This design was run with a modified .lib file in place of the original IHP SG13G2 PDK's. Gate delays, capacitances and power were changed (see the excerpt below), so these are not the results of the original IHP SG13G2. The PDK's .lef, .gds and wire RC files are unchanged.

==> config.mk <==
export PLATFORM = ihp-sg13g2
export DESIGN_NAME = oe_sort_buffer_flat
export DESIGN_NICKNAME = d
export VERILOG_FILES = /design/src/rtl/oe_sort_buffer_pkg.sv /design/src/rtl/oe_sort_buffer_if.sv /design/src/rtl/oe_sort_buffer_minmax.sv /design/src/rtl/oe_sort_buffer.sv /design/src/flat_wrapper.sv
export SDC_FILE = /design/constraint.sdc
export NUM_CORES = 1
export LEC_CHECK = 0
export BUFFER_PORTS_ARGS = -buffer_cell sg13g2_buf_1
export CAP_MARGIN = 25
export CORE_UTILIZATION = 59
export DETAILED_ROUTE_END_ITERATION = 8
export GPL_TIMING_DRIVEN = 0
export LIB_FILES = /design/modified/sg13g2_stdcell_typ_1p20V_25C.lib
export PLACE_DENSITY = 0.82
export SETUP_SLACK_MARGIN = 0.4
export SLEW_MARGIN = 5
export SYNTH_ARGS = -nofsm -noshare
export SYNTH_HDL_FRONTEND = slang
export SYNTH_HIERARCHICAL = 1
export SYNTH_SLANG_ARGS = --single-unit
==> constraint.sdc <==
create_clock -name clk -period 1.9 [get_ports clk]
set_clock_uncertainty 0.15 [all_clocks]
set_input_delay 0.095 -clock clk [delete_from_list [all_inputs] [get_ports clk]]
set_output_delay 0.095 -clock clk [all_outputs]
set_load 0.05 [all_outputs]
==> src/rtl/oe_sort_buffer_pkg.sv <==
`default_nettype none
// ============================================================================
// Module      : oe_sort_pkg
// Description : Shared types and helpers for the odd-even sort buffer:
//               control-state encoding, DEPTH legality check and the
//               pass-parity helper that selects the even/odd pairing.
// Revision    : 1.0 - initial release
// ============================================================================
package oe_sort_pkg;

  typedef enum logic [1:0] {
    LOAD  = 2'd0,
    SORT  = 2'd1,
    DRAIN = 2'd2
  } state_t;

  // The pairing scheme needs whole pairs on the even pass.
  function automatic bit depth_ok(input int depth);
    return (depth >= 2) && ((depth % 2) == 0);
  endfunction

  // Odd passes pair (1,2),(3,4)...; even passes pair (0,1),(2,3)...
  function automatic logic pass_is_odd(input int unsigned pass);
    return (pass % 2) == 1;
  endfunction

endpackage
`default_nettype wire

==> src/rtl/oe_sort_buffer_if.sv <==
`default_nettype none
// ============================================================================
// Module      : oe_sort_buffer_if
// Description : Burst-in / sorted-stream-out valid/ready bundle.
//               master = producer/consumer side, slave = sort buffer.
// Revision    : 1.0 - initial release
// ============================================================================
interface oe_sort_buffer_if #(
  parameter int WIDTH = 32
);

  logic             in_valid;
  logic [WIDTH-1:0] in_data;
  logic             in_ready;
  logic             out_valid;
  logic [WIDTH-1:0] out_data;
  logic             out_ready;
  logic             out_last;
  logic             busy;

  modport master (
    output in_valid,
    output in_data,
    output out_ready,
    input  in_ready,
    input  out_valid,
    input  out_data,
    input  out_last,
    input  busy
  );

  modport slave (
    input  in_valid,
    input  in_data,
    input  out_ready,
    output in_ready,
    output out_valid,
    output out_data,
    output out_last,
    output busy
  );

endinterface
`default_nettype wire

==> src/rtl/oe_sort_buffer_minmax.sv <==
`default_nettype none
// ============================================================================
// Module      : minmax_cell
// Description : Combinational unsigned compare-exchange cell. Equal operands
//               pass straight through (no swap reported).
// Revision    : 1.0 - initial release
// ============================================================================
module minmax_cell #(
  parameter int WIDTH = 32
) (
  input  logic [WIDTH-1:0] x,
  input  logic [WIDTH-1:0] y,
  output logic [WIDTH-1:0] lo,
  output logic [WIDTH-1:0] hi,
  output logic             swapped
);

  // Strict compare so ties keep their original positions.
  assign swapped = (y < x);
  assign lo      = swapped ? y : x;
  assign hi      = swapped ? x : y;

endmodule
`default_nettype wire

==> src/rtl/oe_sort_buffer.sv <==
`default_nettype none
// ============================================================================
// Module      : oe_sort_buffer
// Description : Collects a burst of DEPTH words, sorts it in place with one
//               odd-even transposition pass per cycle, then streams the words
//               out smallest first with out_last on the largest.
//               Optional macro OE_SORT_BUFFER_EARLY_EXIT_EN: leave SORT once
//               two consecutive passes perform no swap.
// Revision    : 1.0 - initial release
// ============================================================================
module oe_sort_buffer
  import oe_sort_pkg::*;
#(
  parameter  int WIDTH = 32,
  parameter  int DEPTH = 8,
  localparam int CNT_W = $clog2(DEPTH)
) (
  input  logic            clk,
  input  logic            rst_n,
  oe_sort_buffer_if.slave bus
);

  localparam int               c_pairs = DEPTH / 2;
  localparam logic [CNT_W-1:0] c_last  = CNT_W'(DEPTH - 1);

  if (!depth_ok(DEPTH)) begin : g_depth_check
    $fatal(1, "oe_sort_buffer: DEPTH must be even and at least 2");
  end

  state_t           r_state;
  state_t           w_state_next;
  logic [CNT_W-1:0] r_idx;
  logic [CNT_W-1:0] w_idx_next;
  logic [CNT_W-1:0] r_pass;
  logic [CNT_W-1:0] w_pass_next;
  logic             r_in_ready;
  logic             r_out_valid;
  logic             w_in_fire;
  logic             w_out_fire;
  logic             w_sort_done;
  logic             w_odd;

  logic [WIDTH-1:0] r_buf    [DEPTH];
  logic [WIDTH-1:0] w_sorted [DEPTH];
  logic [WIDTH-1:0] w_x      [c_pairs];
  logic [WIDTH-1:0] w_y      [c_pairs];
  logic [WIDTH-1:0] w_lo     [c_pairs];
  logic [WIDTH-1:0] w_hi     [c_pairs];
  logic [c_pairs-1:0] w_swap;

  assign w_in_fire  = bus.in_valid & r_in_ready;
  assign w_out_fire = r_out_valid & bus.out_ready;
  assign w_odd      = pass_is_odd(32'(r_pass));

  // Cell operand steering: on odd passes each cell shifts up by one word;
  // the top cell has no odd partner and its result is discarded then.
  for (genvar k = 0; k < c_pairs; k++) begin : g_cell
    if (k < c_pairs - 1) begin : g_inner
      assign w_x[k] = w_odd ? r_buf[2*k+1] : r_buf[2*k];
      assign w_y[k] = w_odd ? r_buf[2*k+2] : r_buf[2*k+1];
    end else begin : g_top
      assign w_x[k] = r_buf[2*k];
      assign w_y[k] = r_buf[2*k+1];
    end

    minmax_cell #(
      .WIDTH (WIDTH)
    ) u_cell (
      .x       (w_x[k]),
      .y       (w_y[k]),
      .lo      (w_lo[k]),
      .hi      (w_hi[k]),
      .swapped (w_swap[k])
    );
  end

  // Result gather: each word takes its value from whichever cell covers it
  // in the current pass; the end words are idle on odd passes.
  for (genvar j = 0; j < DEPTH; j++) begin : g_gather
    if (j == 0) begin : g_first
      assign w_sorted[j] = w_odd ? r_buf[j] : w_lo[0];
    end else if (j == DEPTH - 1) begin : g_last
      assign w_sorted[j] = w_odd ? r_buf[j] : w_hi[j/2];
    end else if ((j % 2) == 0) begin : g_even
      assign w_sorted[j] = w_odd ? w_hi[j/2-1] : w_lo[j/2];
    end else begin : g_odd
      assign w_sorted[j] = w_odd ? w_lo[j/2] : w_hi[j/2];
    end
  end

`ifdef OE_SORT_BUFFER_EARLY_EXIT_EN
  logic [c_pairs-1:0] w_live_swap;
  logic               w_any_swap;
  logic               r_prev_clean;

  // Swap flag for the current pass, ignoring the idle top cell on odd passes.
  always_comb begin
    w_live_swap = w_swap;
    if (w_odd) begin
      w_live_swap[c_pairs-1] = 1'b0;
    end
    w_any_swap = |w_live_swap;
  end

  // Remembers whether the previous pass of this burst was swap-free.
  always_ff @(posedge clk or negedge rst_n) begin
    if (!rst_n) begin
      r_prev_clean <= 1'b0;
    end else if (r_state == SORT) begin
      r_prev_clean <= ~w_any_swap;
    end else begin
      r_prev_clean <= 1'b0;
    end
  end

  assign w_sort_done = (r_pass == c_last) ||
                       ((r_pass != '0) && r_prev_clean && !w_any_swap);
`else
  logic w_unused_swap;

  // Swap flags have no consumer without early exit; tie them off.
  assign w_unused_swap = ^w_swap;
  assign w_sort_done   = (r_pass == c_last);
`endif

  // Next-state and counter decode for the LOAD -> SORT -> DRAIN cycle.
  always_comb begin
    w_state_next = r_state;
    w_idx_next   = r_idx;
    w_pass_next  = r_pass;
    case (r_state)
      LOAD: begin
        if (w_in_fire) begin
          if (r_idx == c_last) begin
            w_state_next = SORT;
            w_idx_next   = '0;
            w_pass_next  = '0;
          end else begin
            w_idx_next = r_idx + 1'b1;
          end
        end
      end
      SORT: begin
        if (w_sort_done) begin
          w_state_next = DRAIN;
          w_pass_next  = '0;
        end else begin
          w_pass_next = r_pass + 1'b1;
        end
      end
      DRAIN: begin
        if (w_out_fire) begin
          if (r_idx == c_last) begin
            w_state_next = LOAD;
            w_idx_next   = '0;
          end else begin
            w_idx_next = r_idx + 1'b1;
          end
        end
      end
      default: begin
        w_state_next = LOAD;
        w_idx_next   = '0;
        w_pass_next  = '0;
      end
    endcase
  end

  // State, counters and registered handshake flags. out_valid lags DRAIN
  // entry by one edge so the last pass result is settled before it is shown.
  always_ff @(posedge clk or negedge rst_n) begin
    if (!rst_n) begin
      r_state     <= LOAD;
      r_idx       <= '0;
      r_pass      <= '0;
      r_in_ready  <= 1'b0;
      r_out_valid <= 1'b0;
    end else begin
      r_state     <= w_state_next;
      r_idx       <= w_idx_next;
      r_pass      <= w_pass_next;
      r_in_ready  <= (w_state_next == LOAD);
      r_out_valid <= (r_state == DRAIN) && (w_state_next == DRAIN);
    end
  end

  // Word storage: written by the loader, rewritten by each sort pass.
  always_ff @(posedge clk) begin
    if ((r_state == LOAD) && w_in_fire) begin
      r_buf[r_idx] <= bus.in_data;
    end else if (r_state == SORT) begin
      for (int i = 0; i < DEPTH; i++) begin
        r_buf[i] <= w_sorted[i];
      end
    end
  end

  assign bus.in_ready  = r_in_ready;
  assign bus.out_valid = r_out_valid;
  assign bus.out_data  = r_out_valid ? r_buf[r_idx] : '0;
  assign bus.out_last  = r_out_valid && (r_idx == c_last);
  assign bus.busy      = (r_state != LOAD);

endmodule
`default_nettype wire
==> src/flat_wrapper.sv <==
// flat-port wrapper written by rule: the top's interface ports become plain ports
module oe_sort_buffer_flat import oe_sort_pkg::*;
#(
  parameter  int WIDTH = 32,
  parameter  int DEPTH = 8,
  localparam int CNT_W = $clog2(DEPTH)
)
  (clk, rst_n, bus_in_valid, bus_in_data, bus_out_ready, bus_in_ready, bus_out_valid, bus_out_data, bus_out_last, bus_busy);
  oe_sort_buffer_if #(.WIDTH(WIDTH)) bus_i ();
  input  logic clk;
  input  logic rst_n;
  input wire logic [$bits(bus_i.in_valid)-1:0] bus_in_valid;
  input wire logic [$bits(bus_i.in_data)-1:0] bus_in_data;
  input wire logic [$bits(bus_i.out_ready)-1:0] bus_out_ready;
  output wire logic [$bits(bus_i.in_ready)-1:0] bus_in_ready;
  output wire logic [$bits(bus_i.out_valid)-1:0] bus_out_valid;
  output wire logic [$bits(bus_i.out_data)-1:0] bus_out_data;
  output wire logic [$bits(bus_i.out_last)-1:0] bus_out_last;
  output wire logic [$bits(bus_i.busy)-1:0] bus_busy;
  assign bus_i.in_valid = bus_in_valid;
  assign bus_i.in_data = bus_in_data;
  assign bus_i.out_ready = bus_out_ready;
  assign bus_in_ready = bus_i.in_ready;
  assign bus_out_valid = bus_i.out_valid;
  assign bus_out_data = bus_i.out_data;
  assign bus_out_last = bus_i.out_last;
  assign bus_busy = bus_i.busy;
  oe_sort_buffer #(.WIDTH(WIDTH), .DEPTH(DEPTH)) u_core (.clk(clk), .rst_n(rst_n), .bus(bus_i));
endmodule
==> ihp-sg13g2_excerpts/config.mk <==
# Some lines of ihp-sg13g2/config.mk
# The design's config.mk overrides what is set with ?=.
export DONT_USE_CELLS += \
sg13g2_lgcp_1 \
sg13g2_sighold \
sg13g2_slgcp_1 \
sg13g2_dfrbp_2
export MIN_ROUTING_LAYER    ?= Metal2
export MAX_ROUTING_LAYER    ?= Metal5
==> ihp-sg13g2_excerpts/tech.lef <==
# Some lines of ihp-sg13g2/lef/sg13g2_tech.lef
LAYER Metal1
  TYPE ROUTING ;
  DIRECTION HORIZONTAL ;
  PITCH 0.42 ;
  WIDTH 0.16 ;
END Metal1
LAYER Metal2
  TYPE ROUTING ;
  DIRECTION VERTICAL ;
  PITCH 0.48 ;
  WIDTH 0.20 ;
END Metal2
LAYER Metal3
  TYPE ROUTING ;
  DIRECTION HORIZONTAL ;
  PITCH 0.42 ;
  WIDTH 0.20 ;
END Metal3
LAYER Metal4
  TYPE ROUTING ;
  DIRECTION VERTICAL ;
  PITCH 0.48 ;
  WIDTH 0.20 ;
END Metal4
LAYER Metal5
  TYPE ROUTING ;
  DIRECTION HORIZONTAL ;
  PITCH 0.42 ;
  WIDTH 0.20 ;
END Metal5
# Some lines of ihp-sg13g2/lef/sg13g2_stdcell.lef
SITE CoreSite
  CLASS CORE ;
  SIZE 0.48 BY 3.78 ;
END CoreSite
==> ihp-sg13g2_excerpts/setRC.tcl <==
# Some lines of ihp-sg13g2/setRC.tcl
# Resistance in kohm and capacitance in pF, per um of wire. Final timing uses extracted values instead.
set_layer_rc -layer Metal2 -resistance 2.53519E-03 -capacitance 1.69121E-04
set_layer_rc -layer Metal3 -resistance 1.54329E-03 -capacitance 1.82832E-04
set_layer_rc -layer Metal4 -resistance 6.31424E-04 -capacitance 1.66454E-04
set_layer_rc -layer Metal5 -resistance 6.84051E-04 -capacitance 8.57431E-05
set_wire_rc -signal -resistance 2.07259E-03 -capacitance 1.73072E-04
set_wire_rc -clock -resistance 2.48603E-03 -capacitance 1.44812E-04
==> ihp-sg13g2_excerpts/modified/cells.lib <==
/* modified .lib (not the original values) */
/* An excerpt, not the whole library; the values are the modified ones that the flow read. It holds,
   for a selection of cell families, the type with the most total area after synthesis of run 1.
   Some cells of the worst setup path after layout of run 1 are included. Some of that path's arcs
   have their delay table, with only the index points near the path's slews and loads. Of an arc's
   conditions, only those that set its delay on the path are kept. The other tables are samples, cut
   to their first index points. Everything else is left out. */
/* /design/modified/sg13g2_stdcell_typ_1p20V_25C.lib (modified) */
library (sg13g2_stdcell_typ_1p20V_25C) {
  delay_model : table_lookup;
  capacitive_load_unit (1,pf);
  leakage_power_unit : "1pW";
  time_unit : "1ns";
  voltage_unit : "1V";
  input_threshold_pct_fall : 50;
  input_threshold_pct_rise : 50;
  nom_voltage : 1.2;
  output_threshold_pct_fall : 50;
  output_threshold_pct_rise : 50;
  slew_lower_threshold_pct_fall : 20;
  slew_lower_threshold_pct_rise : 20;
  slew_upper_threshold_pct_fall : 80;
  slew_upper_threshold_pct_rise : 80;
  power_lut_template (POWER_7x7ds1) {
    variable_1 : input_transition_time;
    variable_2 : total_output_net_capacitance;
  }
  lu_table_template (TIMING_DELAY_7x7ds1) {
    variable_1 : input_net_transition;
    variable_2 : total_output_net_capacitance;
  }
  power_lut_template (passive_POWER_7x1ds1) {
    variable_1 : input_transition_time;
  }
  cell (sg13g2_a21o_1) {
    area : 12.7008;
    cell_leakage_power : 390.991;
    pin (X) {
      direction : "output";
      function : "((A1*A2)+B1)";
    }
    pin (A1) {
      direction : "input";
      capacitance : 0.00217406;
      rise_capacitance : 0.00216798;
      fall_capacitance : 0.00218015;
    }
    pin (A2) {
      direction : "input";
      capacitance : 0.00224587;
      rise_capacitance : 0.00228111;
      fall_capacitance : 0.00221062;
    }
    pin (B1) {
      direction : "input";
      capacitance : 0.0021053;
      rise_capacitance : 0.00215677;
      fall_capacitance : 0.00205385;
    }
  }
  cell (sg13g2_a21oi_1) {
    area : 9.072;
    pin (Y) {
      direction : "output";
      function : "!((A1*A2)+B1)";
      timing () {
        related_pin : "A2";
        timing_sense : negative_unate;
        timing_type : combinational;
        cell_rise (TIMING_DELAY_7x7ds1) {
          index_1 ("0.0186, 0.0966, 0.174");
          index_2 ("0.001, 0.0234, 0.039");
          values ( \
            "0.0478026, 0.162212, 0.240814", \
            "0.0723183, 0.191084, 0.269809", \
            "0.0871183, 0.215304, 0.294786" \
          );
        }
      }
    }
    pin (A1) {
      direction : "input";
      capacitance : 0.00241114;
      rise_capacitance : 0.00238874;
      fall_capacitance : 0.00243354;
    }
    pin (A2) {
      direction : "input";
      capacitance : 0.00243959;
      rise_capacitance : 0.00247666;
      fall_capacitance : 0.00240253;
    }
    pin (B1) {
      direction : "input";
      capacitance : 0.00230263;
      rise_capacitance : 0.00235904;
      fall_capacitance : 0.00224623;
    }
  }
  cell (sg13g2_and2_1) {
    area : 9.072;
    cell_leakage_power : 317.879;
    pin (X) {
      direction : "output";
      function : "(A*B)";
      timing () {
        related_pin : "A";
        timing_sense : positive_unate;
        timing_type : combinational;
        cell_rise (TIMING_DELAY_7x7ds1) {
          index_1 ("0.0186, 0.0966, 0.174");
          index_2 ("0.001, 0.0234, 0.039");
          values ( \
            "0.0477342, 0.097259, 0.128725", \
            "0.0709108, 0.121136, 0.152548", \
            "0.0861199, 0.13694, 0.168515" \
          );
        }
      }
    }
    pin (A) {
      direction : "input";
      capacitance : 0.00251713;
      rise_capacitance : 0.00251893;
      fall_capacitance : 0.00251533;
    }
    pin (B) {
      direction : "input";
      capacitance : 0.00251076;
      rise_capacitance : 0.0025636;
      fall_capacitance : 0.00245791;
    }
  }
  cell (sg13g2_buf_16) {
    area : 45.36;
    cell_leakage_power : 2258.19;
    pin (X) {
      direction : "output";
      function : "A";
      timing () {
        related_pin : "A";
        timing_sense : positive_unate;
        timing_type : combinational;
        cell_fall (TIMING_DELAY_7x7ds1) {
          index_1 ("0.0186, 0.0966, 0.174");
          index_2 ("0.001, 0.3744");
          values ( \
            "0.0618604, 0.126969", \
            "0.0981539, 0.16453", \
            "0.122251, 0.190629" \
          );
        }
      }
      internal_power () {
        related_pin : "A";
        rise_power (POWER_7x7ds1) {
          index_1 ("0.0186, 0.0966, 0.174");
          index_2 ("0.001, 0.3744");
          values ( \
            "0.0761774, 0.0847728", \
            "0.0749795, 0.0809455", \
            "0.0761998, 0.079638" \
          );
        }
      }
    }
    pin (A) {
      direction : "input";
      capacitance : 0.0182434;
      rise_capacitance : 0.0185493;
      fall_capacitance : 0.0179375;
    }
  }
  cell (sg13g2_dfrbpq_1) {
    area : 48.9888;
    cell_leakage_power : 648.355;
    pin (Q) {
      direction : "output";
      function : "IQ";
    }
    pin (CLK) {
      direction : "input";
      capacitance : 0.00254811;
      rise_capacitance : 0.0027318;
      fall_capacitance : 0.00233379;
      internal_power () {
        rise_power (passive_POWER_7x1ds1) {
          index_1 ("0.0186, 0.0966");
          values ( \
            "0.00718042, 0.00692933" \
          );
        }
      }
    }
    pin (D) {
      direction : "input";
      capacitance : 0.00130605;
      rise_capacitance : 0.00129677;
      fall_capacitance : 0.00131534;
    }
    pin (RESET_B) {
      direction : "input";
      capacitance : 0.00467973;
      rise_capacitance : 0.00468886;
      fall_capacitance : 0.00467211;
    }
    ff (IQ,IQN) {
      clear : "RESET_B'";
      clocked_on : "CLK";
      next_state : "D";
    }
  }
  cell (sg13g2_dfrbpq_2) {
    area : 50.8032;
    pin (Q) {
      direction : "output";
      function : "IQ";
      timing () {
        related_pin : "CLK";
        timing_sense : non_unate;
        timing_type : rising_edge;
        cell_fall (TIMING_DELAY_7x7ds1) {
          index_1 ("0.0186, 0.0966, 0.174");
          index_2 ("0.001, 0.0468");
          values ( \
            "0.136773, 0.187919", \
            "0.167586, 0.218673", \
            "0.188344, 0.239427" \
          );
        }
      }
    }
    pin (CLK) {
      direction : "input";
      capacitance : 0.00255674;
      rise_capacitance : 0.00274074;
      fall_capacitance : 0.00234205;
    }
    pin (D) {
      direction : "input";
      capacitance : 0.00130942;
      rise_capacitance : 0.00130026;
      fall_capacitance : 0.00131858;
    }
    pin (RESET_B) {
      direction : "input";
      capacitance : 0.00472026;
      rise_capacitance : 0.00472979;
      fall_capacitance : 0.00471232;
    }
    ff (IQ,IQN) {
      clear : "RESET_B'";
      clocked_on : "CLK";
      next_state : "D";
    }
  }
  cell (sg13g2_inv_1) {
    area : 5.4432;
    cell_leakage_power : 122.226;
    pin (Y) {
      direction : "output";
      function : "!(A)";
      timing () {
        related_pin : "A";
        timing_sense : negative_unate;
        timing_type : combinational;
        cell_rise (TIMING_DELAY_7x7ds1) {
          index_1 ("0.0186, 0.0966");
          index_2 ("0.001, 0.0234, 0.039");
          values ( \
            "0.0121332, 0.0500892, 0.0756008", \
            "0.0235017, 0.0751536, 0.101682" \
          );
        }
      }
    }
    pin (A) {
      direction : "input";
      capacitance : 0.00243733;
      rise_capacitance : 0.00248132;
      fall_capacitance : 0.00239335;
    }
  }
  cell (sg13g2_mux2_1) {
    area : 18.144;
    cell_leakage_power : 421.24;
    pin (X) {
      direction : "output";
      function : "(!S*A0)+(S*A1)";
      timing () {
        related_pin : "S";
        timing_sense : negative_unate;
        timing_type : combinational;
        when : "(A0 * !A1)";
        cell_fall (TIMING_DELAY_7x7ds1) {
          index_1 ("0.0186, 0.0966");
          index_2 ("0.001, 0.0234, 0.039");
          values ( \
            "0.113658, 0.167841, 0.197465", \
            "0.141033, 0.195158, 0.224882" \
          );
        }
      }
      internal_power () {
        related_pin : "S";
        rise_power (POWER_7x7ds1) {
          index_1 ("0.0186, 0.0966, 0.174");
          index_2 ("0.001, 0.0234");
          values ( \
            "0.00571837, 0.00595814", \
            "0.00566082, 0.00588844", \
            "0.00564116, 0.00582418" \
          );
        }
      }
    }
    pin (A0) {
      direction : "input";
      capacitance : 0.00219663;
      rise_capacitance : 0.00223018;
      fall_capacitance : 0.00216308;
    }
    pin (A1) {
      direction : "input";
      capacitance : 0.00227884;
      rise_capacitance : 0.00231225;
      fall_capacitance : 0.00224543;
    }
    pin (S) {
      direction : "input";
      capacitance : 0.00398974;
      rise_capacitance : 0.00402631;
      fall_capacitance : 0.00395318;
    }
  }
  cell (sg13g2_nand2b_1) {
    area : 9.072;
    cell_leakage_power : 162.059;
    pin (Y) {
      direction : "output";
      function : "!(!A_N*B)";
      timing () {
        related_pin : "B";
        timing_sense : negative_unate;
        timing_type : combinational;
        cell_rise (TIMING_DELAY_7x7ds1) {
          index_1 ("0.0186, 0.0966");
          index_2 ("0.001, 0.0234, 0.039");
          values ( \
            "0.0190944, 0.0660557, 0.097755", \
            "0.0382076, 0.0976944, 0.130182" \
          );
        }
      }
    }
    pin (A_N) {
      direction : "input";
      capacitance : 0.00230945;
      rise_capacitance : 0.00234026;
      fall_capacitance : 0.00227863;
    }
    pin (B) {
      direction : "input";
      capacitance : 0.00311613;
      rise_capacitance : 0.00323802;
      fall_capacitance : 0.00299425;
    }
  }
  cell (sg13g2_nor2_2) {
    area : 10.8864;
    pin (Y) {
      direction : "output";
      function : "!(A+B)";
      timing () {
        related_pin : "B";
        timing_sense : negative_unate;
        timing_type : combinational;
        cell_rise (TIMING_DELAY_7x7ds1) {
          index_1 ("0.0186, 0.0966, 0.174");
          index_2 ("0.001, 0.0234, 0.039");
          values ( \
            "0.0229851, 0.0734947, 0.107281", \
            "0.0381728, 0.0985991, 0.133144", \
            "0.045988, 0.119594, 0.157194" \
          );
        }
      }
    }
    pin (A) {
      direction : "input";
      capacitance : 0.00481676;
      rise_capacitance : 0.00477881;
      fall_capacitance : 0.0048547;
    }
    pin (B) {
      direction : "input";
      capacitance : 0.00465159;
      rise_capacitance : 0.00477343;
      fall_capacitance : 0.00452973;
    }
  }
  cell (sg13g2_nor2b_1) {
    area : 9.072;
    cell_leakage_power : 195.387;
    pin (Y) {
      direction : "output";
      function : "!(A+!B_N)";
    }
    pin (A) {
      direction : "input";
      capacitance : 0.00242649;
      rise_capacitance : 0.00248783;
      fall_capacitance : 0.00236515;
    }
    pin (B_N) {
      direction : "input";
      capacitance : 0.00188072;
      rise_capacitance : 0.00190579;
      fall_capacitance : 0.00185566;
    }
  }
  cell (sg13g2_o21ai_1) {
    area : 9.072;
    cell_leakage_power : 170.964;
    pin (Y) {
      direction : "output";
      function : "!((A1+A2)*B1)";
      timing () {
        related_pin : "A2";
        timing_sense : negative_unate;
        timing_type : combinational;
        cell_rise (TIMING_DELAY_7x7ds1) {
          index_1 ("0.0186, 0.0966");
          index_2 ("0.001, 0.0234");
          values ( \
            "0.0643322, 0.238", \
            "0.0966871, 0.277191" \
          );
        }
      }
    }
    pin (A1) {
      direction : "input";
      capacitance : 0.00269724;
      rise_capacitance : 0.00277134;
      fall_capacitance : 0.00262314;
    }
    pin (A2) {
      direction : "input";
      capacitance : 0.00267248;
      rise_capacitance : 0.00282203;
      fall_capacitance : 0.00252293;
    }
    pin (B1) {
      direction : "input";
      capacitance : 0.0025677;
      rise_capacitance : 0.0026397;
      fall_capacitance : 0.00249571;
    }
  }
  cell (sg13g2_or3_1) {
    area : 12.7008;
    cell_leakage_power : 197.515;
    pin (X) {
      direction : "output";
      function : "(A+B+C)";
      timing () {
        related_pin : "B";
        timing_sense : positive_unate;
        timing_type : combinational;
        cell_rise (TIMING_DELAY_7x7ds1) {
          index_1 ("0.0186, 0.0966");
          index_2 ("0.001, 0.0234");
          values ( \
            "0.0520298, 0.108069", \
            "0.0847098, 0.141272" \
          );
        }
      }
    }
    pin (A) {
      direction : "input";
      capacitance : 0.0018419;
      rise_capacitance : 0.00184942;
      fall_capacitance : 0.0018344;
    }
    pin (B) {
      direction : "input";
      capacitance : 0.00179462;
      rise_capacitance : 0.00182071;
      fall_capacitance : 0.00176852;
    }
    pin (C) {
      direction : "input";
      capacitance : 0.00170619;
      rise_capacitance : 0.00177457;
      fall_capacitance : 0.00163781;
    }
  }
  cell (sg13g2_tiehi) {
    area : 7.2576;
    cell_leakage_power : 78.9699;
    pin (L_HI) {
      direction : "output";
      function : "1";
    }
  }
  cell (sg13g2_xor2_1) {
    area : 14.5152;
    cell_leakage_power : 251.351;
    pin (X) {
      direction : "output";
      function : "(A^B)";
      timing () {
        related_pin : "A";
        timing_sense : non_unate;
        timing_type : combinational;
        cell_rise (TIMING_DELAY_7x7ds1) {
          index_1 ("0.0186, 0.0966");
          index_2 ("0.001, 0.0234");
          values ( \
            "0.0581389, 0.18876", \
            "0.0864662, 0.221529" \
          );
        }
      }
    }
    pin (A) {
      direction : "input";
      capacitance : 0.00482603;
      rise_capacitance : 0.00488347;
      fall_capacitance : 0.00476858;
    }
    pin (B) {
      direction : "input";
      capacitance : 0.00431391;
      rise_capacitance : 0.00438209;
      fall_capacitance : 0.00424574;
    }
  }
}
(results with the modified .lib)
; After elaboration in Yosys (flattened, before gate mapping)
; Memory sizes are Yosys's and may differ from the RTL's.
; Cells that the tools add are included.
[op_classes]
add_sub_neg = 2
order_cmp = 4
eq_ne = 8
muxes = 45
bitwise_logic = 4
reduce_logical = 9
[ops]
columns = op, n
row1 = two-way mux 32 bit, 24
row2 = less-than comparator 32 bit, 4
row3 = OR reduction 32 bit, 1
row4 = two-way mux 3 bit, 7
row5 = one-hot mux 3 bit (3 select lines), 2
row6 = two-way mux 2 bit, 5
row7 = "adder 3 x 1 -> 3 bit, second input constant", 2
row8 = "== test 3 bit, second input constant", 2
row9 = two-way mux 1 bit, 6
row10 = one-hot mux 2 bit (3 select lines), 1
row11 = AND reduction 3 bit, 2
row12 = "== test 2 bit, second input constant", 2
row13 = logical NOT 2 bit, 2
row14 = "!= test 2 x 1 -> 1 bit, second input constant", 2
row15 = logical AND 1 bit, 3
row16 = bitwise AND 1 bit, 2
row17 = "== test 2 x 1 -> 1 bit, second input constant", 1
row18 = "!= test 2 bit, second input constant", 1
row19 = inverter 1 bit, 2
row20 = nonzero test 2 bit, 1
[word_totals]
reg_bits = 10
ramBits = 256
in_bits = 36
out_inout_bits = 36
elab_cells = 78
n_memories = 1
[memory_table]
columns = name, depth, word_bits, rd, rd_ports_with_merged_regs, wr, line_no
row1 = u_core.r_buf, 8, 32, 9, 0, 8, oe_sort_buffer.sv:43  ; logic [WIDTH-1:0] r_buf [DEPTH];

; Logic depth before layout (Yosys ltp)
; Gate-level depths: netlist of run 1.
[logic_depth]
depth_word = 6
ltp_mapped = 20
ltp_nobuf = 14

; Cells and area by module
; Netlist of run 1, hierarchy kept.
[by_module_without_submodules]
columns = mod, n_inst, cells_per_inst, area_each_um2, seq_area_each_um2
row1 = oe_sort_buffer, 1, 1867, 36158.0, 13031.0
row2 = minmax_cell, 4, 194, 2627.2, 0.0

; Worst setup path after synthesis of run 1
; Ideal clock, no wire load.
[synth_path]
path_kind = register -> register
startpoint = register u_core.r_pass[0]
endpoint = memory u_core.r_buf[1][30]
t_arrival_ps = 1735
required_ps = 1648
slack_ps = -87
stages_incl_launch_ff = 20
path_buffers = 6
synth_period_minus_slack_ps = 1987
cell_sequence = dfrbpq_1 buf_8 buf_8 buf_2 buf_2 o21ai_1 xor2_1 nor3_1 a221oi_1 nor2b_1 nor4_2 a21oi_1 or3_1 buf_8 buf_16 mux2_1 nand2b_1 nand3_1 o21ai_1 a22oi_1
[synth_lines]
columns = element, line_no
row1 = "start, declared", oe_sort_buffer.sv:34  ; logic [CNT_W-1:0] r_pass;
row2 = "start signal, assigned", oe_sort_buffer.sv:181  ; r_pass <= w_pass_next;
row3 = "end, declared", oe_sort_buffer.sv:43

; The excerpt's cells in the synthesized netlist of run 1
[synth_cell_usage]
columns = lib_cell, n, total_area_um2
row1 = mux2_1, 1006, 18252.9
row2 = dfrbpq_1, 266, 13031.0
row3 = buf_16, 39, 1769.0
row4 = nand2b_1, 143, 1297.3
row5 = a21o_1, 82, 1041.5
row6 = o21ai_1, 110, 997.9
row7 = a21oi_1, 83, 753.0
row8 = xor2_1, 41, 595.1
row9 = nor2b_1, 61, 553.4
row10 = inv_1, 98, 533.4
row11 = and2_1, 53, 480.8
row12 = or3_1, 5, 63.5
row13 = nor2_2, 1, 10.9
row14 = tiehi, 1, 7.3
row15 = other types (25), 654, 7279.8
row16 = total, 2643, 46666.7

; Slew, load and delay along the final worst setup path of run 1
; Extracted parasitics: loads include the wires, and delays are computed at the effective capacitance, not at the whole load.
[layout_path_start]
path_kind = register -> register
launch_clock_arrival_ns = 0.2829
[layout_path_arcs]
columns = lib_cell, arc, edge_in_out, input_wire_delay_ns, in_slew_ns, load_pF, arc_delay_ns, t_out_ns
row1 = dfrbpq_2, CLK to Q, rise to fall, 0.0000, 0.0261, 0.0106, 0.1504, 0.4333
row2 = buf_8, A to X, fall to fall, 0.0001, 0.0244, 0.0264, 0.0731, 0.5066
row3 = buf_16, A to X, fall to fall, 0.0005, 0.0246, 0.0476, 0.0722, 0.5793
row4 = buf_16, A to X, fall to fall, 0.0026, 0.0242, 0.0802, 0.0780, 0.6598
row5 = buf_16, A to X, fall to fall, 0.0010, 0.0294, 0.0353, 0.0727, 0.7335
row6 = buf_8, A to X, fall to fall, 0.0011, 0.0223, 0.0376, 0.0757, 0.8102
row7 = buf_16, A to X, fall to fall, 0.0013, 0.0282, 0.0494, 0.0746, 0.8862
row8 = buf_4, A to X, fall to fall, 0.0007, 0.0245, 0.0559, 0.1000, 0.9868
row9 = o21ai_1, A2 to Y, fall to rise, 0.0021, 0.0557, 0.0204, 0.2328, 1.2217
row10 = buf_1, A to X, rise to rise, 0.0003, 0.2517, 0.0103, 0.1438, 1.3657
row11 = nand2b_1, B to Y, rise to fall, 0.0001, 0.0552, 0.0060, 0.0519, 1.4177
row12 = a21oi_1, A2 to Y, fall to rise, 0.0001, 0.0367, 0.0128, 0.1144, 1.5322
row13 = [2 not listed], n/a, n/a, n/a, n/a, n/a, n/a, n/a
row14 = a21oi_1, A1 to Y, rise to fall, 0.0001, 0.1041, 0.0104, 0.1012, 1.7762
row15 = nor2_2, B to Y, fall to rise, 0.0002, 0.0765, 0.0240, 0.0932, 1.8696
row16 = or3_1, B to X, rise to rise, 0.0009, 0.0919, 0.0200, 0.1303, 2.0007
row17 = buf_8, A to X, rise to rise, 0.0005, 0.0755, 0.0338, 0.0942, 2.0954
row18 = buf_16, A to X, rise to rise, 0.0008, 0.0310, 0.1638, 0.0866, 2.1829
row19 = buf_16, A to X, rise to rise, 0.0046, 0.0537, 0.0286, 0.0768, 2.2643
row20 = buf_16, A to X, rise to rise, 0.0005, 0.0221, 0.0720, 0.0696, 2.3344
row21 = mux2_1, S to X, rise to fall, 0.0002, 0.0301, 0.0138, 0.1486, 2.4832
row22 = nand2b_1, B to Y, fall to rise, 0.0002, 0.0544, 0.0055, 0.0385, 2.5219
row23 = nand3_1, C to Y, rise to fall, 0.0001, 0.0310, 0.0089, 0.0796, 2.6016
row24 = o21ai_1, B1 to Y, fall to rise, 0.0001, 0.0915, 0.0134, 0.1116, 2.7134
row25 = a22oi_1, B2 to Y, rise to fall, 0.0002, 0.1955, 0.0180, 0.1575, 2.8711
[layout_capture]
t_arrival_ns = 2.8717
required_ns = 1.9099
slack_ns = -0.9618

(results with the modified .lib)
==> flow_summary.yaml, run 1 <==
final_layout:
  n_antenna_cell: 0
  fillers: 2753
  postLayoutCoreUtil_pct: 76.68
  area_delta_synth_final_pct: 29.11
  layout-drive-gt1-share_pct: 16.33
  fin_cells: 3374
  seq_area_mm2: 0.01306
  layout.nets: 3405
  multi_input_area_mm2: 0.02942
clock_tree:
  ctsHtreeMaxLevel: 3
  clock_sink_count: 266
  cts_buffers: 43
  ctsLongestPathBuffers: 3
  cts.clk_slew.worst_paths_ps: 30
  clk_latency_ps: 290
  cts_tree: "built"
  cts-root-buf: "buf_16"
worst_hold_path:
  hold_path_depth: 2
  hold_path_class: "flip-flop to flip-flop"
die:
  die_h_um: 316.2
  tapcell.inserted: 0
  die_w_um: 316.2
  die-area_mm2: 0.09997
  io-pin-count: 72
  initial_core_util_pct: 59.39
  fp-row-count: 74
  coreArea_mm2: 0.07855
timing:
  worst_pin_slew_ps: 372.9
  fin_ws_ps: -961.8
  min_period_ps: 2862
  finalSetupViolCount: 243
  setup_tns_ps: -164050
  finalCritPeriodShare_pct: 150.6
  maxSlewViolCount: 0
  hold_viol_final: 0
  fmax_mhz: 349.4
  fanout_violations: 0
  whs_ps: 105.8
  maxSlewHeadroom_pct: 85.13
  grt_setup_unrepaired: "yes"
run_status:
  status: "finished, violations left"
  violations: "negative setup slack"
placed_design:
  port_buffers: 39
  hpwl_um: 116400
  dp.cells: 3111
  place.gp.congestion: 0.5631
global_route:
  antenna_found_initial: 0
  gr-usage-all-layers_pct: 19.58
  grt_max_degree: 9
  grt_pass1_vias: 23760
  grt_pass1_wl_um: 212400
  grt-ovfl-total: 0
detailed_routing:
  wl_per_cell_um: 48.52
  viasPerCell: 7.851
  drtIter0Drc: 3905
  first_pass_iters: 5
  via_count: 26490
  drc: 0
  ant_nets: 0
  wirelength_um: 163700
job:
  cap_viol_max_count: 0
worst_setup_path:
  r2r_cells: 25
  path_max_fanout: 8
  endpoint_kind: "flip-flop"
  crit_required_ps: 1910
  crit_arrival_ps: 2870
  start_kind: "flip-flop"
  crit_type: "flip-flop to flip-flop"
yosys:
  syn_area_mm2: 0.04665
  yosys_warnings: 8
  synthCells: 2639
  syn_avg_cell_area_um2: 17.68
==> stage by stage <==
| stage | area, µm² | worst slack (ps) |
|---|---|---|
| after floorplan | 48880 | -7.367 |
| after global placement | 49170 | -826.7 |
| after detailed placement | 50460 | -2599 |
| after CTS | 56830 | -729.1 |
| after global routing | 60230 | -1089 |
| final | 60230 | -961.8 |
==> sequential cells by signal, indices dropped and copies added (netlist names) <==
name / flops
u_core/r_buf: 256
u_core/r_idx: 3
u_core/r_state: 2
u_core/bus.out_valid: 1
u_core/r_pass: 3
u_core/bus.in_ready: 1
==> worst paths after layout <==
kind	startpoint	to	slack, ps
min reg2reg	u_core/r_buf[1][10]$_DFFE_PP_	u_core/r_buf[1][10]$_DFFE_PP_	110
max in group asynchronous	rst_n	u_core/r_idx[1]$_DFFE_PN0P_	1110
min	u_core/r_buf[1][10]$_DFFE_PP_	u_core/r_buf[1][10]$_DFFE_PP_	110
min in group asynchronous	rst_n	u_core/r_state[1]$_DFF_PN0_	210
max	u_core/r_pass[0]$_DFFE_PN0P_	u_core/r_buf[1][22]$_DFFE_PP_	-960
max reg2reg	u_core/r_pass[0]$_DFFE_PN0P_	u_core/r_buf[1][22]$_DFFE_PP_	-960
==> layer usage <==
| layer | wire length (µm) | up-vias | share of wire, % | track usage [%] |
|---|---|---|---|---|
| Metal1 | - | 10960 | - | - |
| Metal2 | 64810 | 12430 | 40 | 42.99 |
| Metal3 | 65440 | 2863 | 40 | 29.23 |
| Metal4 | 30610 | 238 | 19 | 7.228 |
| Metal5 | 2844 | - | 1.7 | 0.7701 |
==> what timing repair did <==
action,CTS,global route
hold endpoints to repair,182,0
setup endpoints to repair,296,292
setup buffers,101,77
hold buffers,35,0
pin swaps,54,98
resized for setup,357,323
==> worst max-delay path, cell delays in order (launching register included) <==
cell      delay (ps)
dfrbpq_2         150
buf_8             70
buf_16            70
buf_16            80
buf_16            70
buf_8             80
buf_16            70
buf_4            100
o21ai_1          230
buf_1            140
nand2b_1          50
a21oi_1          110
a221oi_1          70
o21ai_1           70
a21oi_1          100
nor2_2            90
or3_1            130
buf_8             90
buf_16            90
buf_16            80
buf_16            70
mux2_1           150
nand2b_1          40
nand3_1           80
o21ai_1          110
a22oi_1          160
==> cells in the final DEF, fill, tap and decap left out, types with 14 or more instances in the layout <==
| cell | count |
|---|---|
| mux2_1 | 996 |
| dfrbpq_1 | 248 |
| buf_1 | 257 |
| xor2_1 | 41 |
| buf_2 | 58 |
| and2_1 | 52 |
| dlygate4sd3_1 | 35 |
| a21o_1 | 82 |
| a221oi_1 | 39 |
| tiehi | 256 |
| buf_4 | 40 |
| buf_8 | 134 |
| xnor2_1 | 20 |
| nand3_1 | 61 |
| nor2b_1 | 56 |
| nand4_1 | 16 |
| buf_16 | 191 |
| a22oi_1 | 86 |
| nand2_1 | 100 |
| nand2b_1 | 142 |
| o21ai_1 | 110 |
| nor4_2 | 15 |
| nand3b_1 | 14 |
| a21oi_1 | 46 |
| a21oi_2 | 39 |
| nor2_1 | 40 |
| dfrbpq_2 | 18 |
| inv_1 | 93 |
==> cell type report <==
type | instances | share of cell area [%]
plain buffers | 235 | 9.134
multi-input cells | 2043 | 48.86
inverters | 94 | 0.8526
clock buffers | 50 | 3.766
flip-flops and latches | 266 | 21.69
repair buffers | 430 | 12.62
tie cells | 256 | 3.085
Power of run 1 is not shown: default switching activity piles up to over one toggle a cycle in this logic, so the estimate is an artifact.
==> run 2, diff against run 1 <==
--- a/config.mk
+++ b/config.mk
@@ -5,6 +5,7 @@
 export SDC_FILE = /design/constraint.sdc
 export NUM_CORES = 1
 export LEC_CHECK = 0
+export ABC_AREA = 1
 export BUFFER_PORTS_ARGS = -buffer_cell sg13g2_buf_1
 export CAP_MARGIN = 25
 export CORE_UTILIZATION = 59
(results with the modified .lib)
==> run 2 against run 1 <==
  * The flow still finishes with violations (negative setup slack)
  * Non-clock buffer count grew 176
  * Die area grew 6.4%
  * Final cell count grew 57%
  * Synthesized cell count grew 71%
  * Setup slack gained 420 ps
  * Maximum frequency grew 17%
  * Critical path depth grew 3
  * Synthesized area grew 7.2%
  * Wire length grew 2.7%
  * Final area grew 3.8%
  * Clock-buffer cell count is the same
==> flow_summary.yaml, run 2 <==
worst_setup_path:
  path_max_fanout: 8
  startpoint: "u_core/r_pass[0]$_DFFE_PN0P_"
  crit_arrival_ps: 2470
  slowest_delay_ps: 150
  cp_common_cell: "buf_16"
  crit_required_ps: 1940
  endpoint_kind: "flip-flop"
  start_kind: "flip-flop"
  r2r_cells: 28
  critPathSlowestCell: "dfrbpq_2"
  r2r-start: "u_core/r_pass[0]$_DFFE_PN0P_"
  crit_type: "flip-flop to flip-flop"
clock_tree:
  ctsLongestPathBuffers: 3
  cts.clk_slew.worst_paths_ps: 30
  cts-root-buf: "buf_16"
  clock_sink_count: 266
  cts_buffers: 43
  clk_latency_ps: 280
  cts_tree: "built"
  ctsHtreeMaxLevel: 3
global_route:
  gr-usage-all-layers_pct: 19.76
  grt-ovfl-total: 0
  grt_pass1_vias: 30350
  grt_max_degree: 9
  antenna_found_initial: 0
  grt_pass1_wl_um: 236800
die:
  fp-row-count: 76
  initial_core_util_pct: 59.94
  die_w_um: 326.1
  io-pin-count: 72
  tapcell.inserted: 0
  coreArea_mm2: 0.08343
  die-area_mm2: 0.1064
  die_h_um: 326.1
timing:
  worst_pin_slew_ps: 547.3
  min_period_ps: 2437
  fin_ws_ps: -537.0
  finalSetupViolCount: 252
  hold_viol_final: 0
  fmax_mhz: 410.3
  grt_setup_unrepaired: "yes"
  maxSlewHeadroom_pct: 78.17
  setup_tns_ps: -100220
  finalCritPeriodShare_pct: 128.3
  maxSlewViolCount: 0
  whs_ps: 74.01
  fanout_violations: 0
detailed_routing:
  ant_nets: 0
  wl_per_cell_um: 31.65
  drtIter0Drc: 3787
  drc: 0
  wirelength_um: 168100
  via_count: 34240
  viasPerCell: 6.447
  first_pass_iters: 5
job:
  cap_viol_max_count: 0
placed_design:
  hpwl_um: 133000
  dpl_cell_area_mm2: 0.05517
  place.gp.congestion: 0.5843
  port_buffers: 71
final_layout:
  seq_area_mm2: 0.01309
  layout.nets: 5342
  multi_input_area_mm2: 0.03069
  regMostFlops: "u_core/r_buf"
  area_delta_synth_final_pct: 24.96
  top_regs: "u_core/r_buf: 256 flops, u_core/r_idx: 3 flops, u_core/r_pass: 3 flops"
  fillers: 4022
  layout_common_cells: "nand2_1 (1341), nand3_1 (633), nand2_2 (508), nor2_1 (401), inv_1 (372)"
  n_antenna_cell: 0
  final_common_cell: "nand2_1"
  layout-drive-gt1-share_pct: 22.35
  largest_register_ffs: 256
  stdcell_area_mm2: 0.06249
worst_hold_path:
  hold_path_class: "flip-flop to flip-flop"
  hold_path_depth: 2
  holdCritStartpoint: "u_core/r_buf[3][4]$_DFFE_PP_"
yosys:
  syn_avg_cell_area_um2: 11.10
  synthCells: 4504
  yosys_warnings: 8
  syn_area_mm2: 0.05001
run_status:
  violations: "negative setup slack"
  status: "finished, violations left"
[run 2: path summary, 6_finish.rpt]
kind                            slack [ps]                            end
worst max-delay path                  -540  u_core/r_buf[0][29]$_DFFE_PP_
min in group asynchronous              260   u_core/r_pass[1]$_DFFE_PN0P_
worst max register to register        -540  u_core/r_buf[0][29]$_DFFE_PP_
max in group asynchronous             1050    u_core/r_idx[1]$_DFFE_PN0P_
worst min register to register          70   u_core/r_buf[3][4]$_DFFE_PP_
worst min-delay path                    70   u_core/r_buf[3][4]$_DFFE_PP_
[run 2: per-stage QoR]
stage / setup slack (ps) / cells / util, %
2_1_floorplan: 203.8 / 4759 / -
3_3_place_gp: -311.8 / 4830 / 63.69
3_5_place_dp: -2113 / 5111 / 66.14
4_1_cts: -406.5 / 5248 / 73.20
5_1_grt: -615.9 / 5311 / 74.90
6_report: -537.0 / 5311 / 74.90
[run 2: critical path, delay by kind of cell, from the launching register on]
kind	cells	cell delay (ps)
compound gates	4	450
buf+inv	15	1060
flops	1	150
simple gates	9	520
[run 2: area by class of cell]
cell class	instances	area share, %
flip-flops and latches	266	20.95
inverters	393	3.502
plain buffers	339	10.20
clock buffers	50	3.629
repair buffers	502	9.628
multi-input cells	3505	49.11
tie cells	256	2.973
[run 2: what timing repair did]
| action | in CTS | in global routing |
|---|---|---|
| pin swaps | 69 | 102 |
| hold endpoints to repair | 217 | 0 |
| hold buffers | 32 | 0 |
| setup buffers | 55 | 63 |
| resized for setup | 462 | 207 |
| setup endpoints to repair | 291 | 291 |
[run 2: per-layer routing]
| metal | GRT usage [%] | share of wire, % | wire, µm | vias up |
|---|---|---|---|---|
| Metal3 | 32.26 | 44 | 73240 | 3107 |
| Metal1 | - | - | - | 15740 |
| Metal5 | 0.5465 | 1.7 | 2828 | - |
| Metal4 | 4.196 | 16 | 27150 | 233 |
| Metal2 | 43.39 | 39 | 64860 | 15160 |
Power of run 2 is left out for the same reason.
==> run 3, diff against run 2 <==
--- a/config.mk
+++ b/config.mk
@@ -8,11 +8,11 @@
 export ABC_AREA = 1
 export BUFFER_PORTS_ARGS = -buffer_cell sg13g2_buf_1
 export CAP_MARGIN = 25
-export CORE_UTILIZATION = 59
+export CORE_UTILIZATION = 55
 export DETAILED_ROUTE_END_ITERATION = 8
 export GPL_TIMING_DRIVEN = 0
 export LIB_FILES = /design/modified/sg13g2_stdcell_typ_1p20V_25C.lib
-export PLACE_DENSITY = 0.82
+export PLACE_DENSITY = 0.77
 export SETUP_SLACK_MARGIN = 0.4
 export SLEW_MARGIN = 5
 export SYNTH_ARGS = -nofsm -noshare
(results with the modified .lib)
==> run 3 against run 2 <==
  * The run still ends with negative setup slack unresolved
  * Global-route usage is 0.90 points lower
  * Wire length is 0.45% higher
  * Core utilization is 6.1 points lower
  * Critical path type unchanged
  * Largest cell class unchanged
==> flow_summary.yaml, run 3 (synthesis results as in run 2) <==
clock_tree:
  clock_sink_count: 266
  cts_buffers: 43
  cts.clk_slew.worst_paths_ps: 30
  cts-root-buf: "buf_16"
  clk_latency_ps: 290
  ctsHtreeMaxLevel: 3
  cts_tree: "built"
  ctsLongestPathBuffers: 3
worst_setup_path:
  crit_arrival_ps: 2570
  crit_required_ps: 1940
  r2r_cells: 34
  r2r-start: "u_core/r_pass[0]$_DFFE_PN0P_"
  crit_type: "flip-flop to flip-flop"
  critPathSlowestCell: "dfrbpq_2"
  cp-endpoint: "u_core/r_buf[1][3]$_DFFE_PP_"
  cp_common_cell: "buf_1"
  endpoint_kind: "flip-flop"
  path_max_fanout: 7
  r2r-end: "u_core/r_buf[1][3]$_DFFE_PP_"
  startpoint: "u_core/r_pass[0]$_DFFE_PN0P_"
  slowest_delay_ps: 150
  start_kind: "flip-flop"
  r2r_slack_ps: -630
die:
  initial_core_util_pct: 55.64
  fp-row-count: 79
  die_w_um: 336.5
  coreArea_mm2: 0.08987
  tapcell.inserted: 0
  die_h_um: 336.5
  die-area_mm2: 0.1133
  io-pin-count: 72
timing:
  maxSlewHeadroom_pct: 77.86
  worst_pin_slew_ps: 555.2
  fanout_violations: 0
  fin_ws_ps: -632.6
  fmax_mhz: 394.8
  hold_viol_final: 0
  grt_setup_unrepaired: "yes"
  min_period_ps: 2533
  maxSlewViolCount: 0
  finalSetupViolCount: 253
  finalCritPeriodShare_pct: 133.3
detailed_routing:
  via_count: 33870
  viasPerCell: 6.371
  wirelength_um: 168800
  drtIter0Drc: 3398
  ant_nets: 0
  first_pass_iters: 5
  drc: 0
  wl_per_cell_um: 31.75
placed_design:
  place.gp.congestion: 0.5685
  port_buffers: 71
  hpwl_um: 135900
final_layout:
  regMostFlops: "u_core/r_buf"
  layout.nets: 5348
  layout-drive-gt1-share_pct: 19.73
  multi_input_area_mm2: 0.03030
  top_regs: "u_core/r_buf: 256 flops, u_core/r_idx: 3 flops, u_core/r_pass: 3 flops"
  largest_register_ffs: 256
  layout_common_cells: "nand2_1 (1424), nand3_1 (633), nand2_2 (425), nor2_1 (409), buf_1 (389)"
  seq_area_mm2: 0.01306
  fillers: 4638
  area_delta_synth_final_pct: 23.60
  final_common_cell: "nand2_1"
  n_antenna_cell: 0
  postLayoutCoreUtil_pct: 68.77
global_route:
  antenna_found_initial: 1
  grt_pass1_wl_um: 238900
  grt-ovfl-total: 0
  gr-usage-all-layers_pct: 18.87
  grt_max_degree: 9
  grt_pass1_vias: 30260
run_status:
  status: "finished, violations left"
  violations: "negative setup slack"
worst_hold_path:
  hold_path_depth: 5
  hold_path_class: "primary input to flip-flop"
job:
  cap_viol_max_count: 0
[run 3: cell types whose count changed in the layout (fill, tap and decap cells not counted), sizes merged]
cell	previous run	this run
dlygate4sd3	32	29
buf	859	868
[run 3: worst max-delay path: cells and delay by family, from the launching register on]
kind / cells / cell delay [ps]
flops: 1 / 150
buf+inv: 27 / 1850
compound gates: 1 / 60
simple gates: 6 / 190
[run 3: timing repair]
item,4_1_cts,5_1_grt
pin swaps,65,17
endpoints found under the setup margin,291,290
hold buffers,29,0
resized for setup,422,96
setup buffers,106,21
hold endpoints to repair,194,0
[run 3: stage by stage]
step	hold WS [ps]	instances	TNS [ps]	setup slack, ps	area [µm²]
3_5_place_dp	68.43	5111	-442210	-2102	55170
5_1_grt	11.63	5317	-140130	-733.4	61810
3_3_place_gp	66.57	4830	-43160	-281.1	53130
6_report	53.00	5317	-115090	-632.6	61810
2_1_floorplan	24.55	4759	0	203.8	52620
4_1_cts	2.443	5296	-84320	-419.8	61230
[run 3: routing by layer]
layer   global-route usage [%]  up-vias  routed length (µm)
Metal1                       -    15730                   -
Metal2                   41.73    15160               67450
Metal3                   31.83     2841               76270
Metal4                   2.823      143               23460
Metal5                  0.1217        -                1662
[run 3: layout make-up]
type                            instances  area share [%]
Buffer                                339           10.17
Clock buffer                           50           3.669
Inverter                              393           3.520
Multi-Input combinational cell       3505           49.02
Sequential cell                       266           21.13
Tie cell                              256           3.006
Timing Repair Buffer                  508           9.487
[run 3: worst min path at each step]
| stage | startpoint | endpoint | slack, ps |
|---|---|---|---|
| after CTS | bus_in_data[0] | u_core/r_buf[3][0]$_DFFE_PP_ | 2 |
| after global routing | bus_out_ready | u_core/bus.out_valid$_DFF_PN0_ | 10 |
| after detailed placement | u_core/r_buf[5][21]$_DFFE_PP_ | u_core/r_buf[5][21]$_DFFE_PP_ | 70 |
| final | bus_out_ready | u_core/bus.out_valid$_DFF_PN0_ | 50 |
| after floorplan | rst_n | u_core/bus.in_ready$_DFF_PN0_ | 20 |
| after global placement | u_core/r_buf[3][3]$_DFFE_PP_ | u_core/r_buf[3][3]$_DFFE_PP_ | 70 |
Power of run 3 is left out for the same reason.
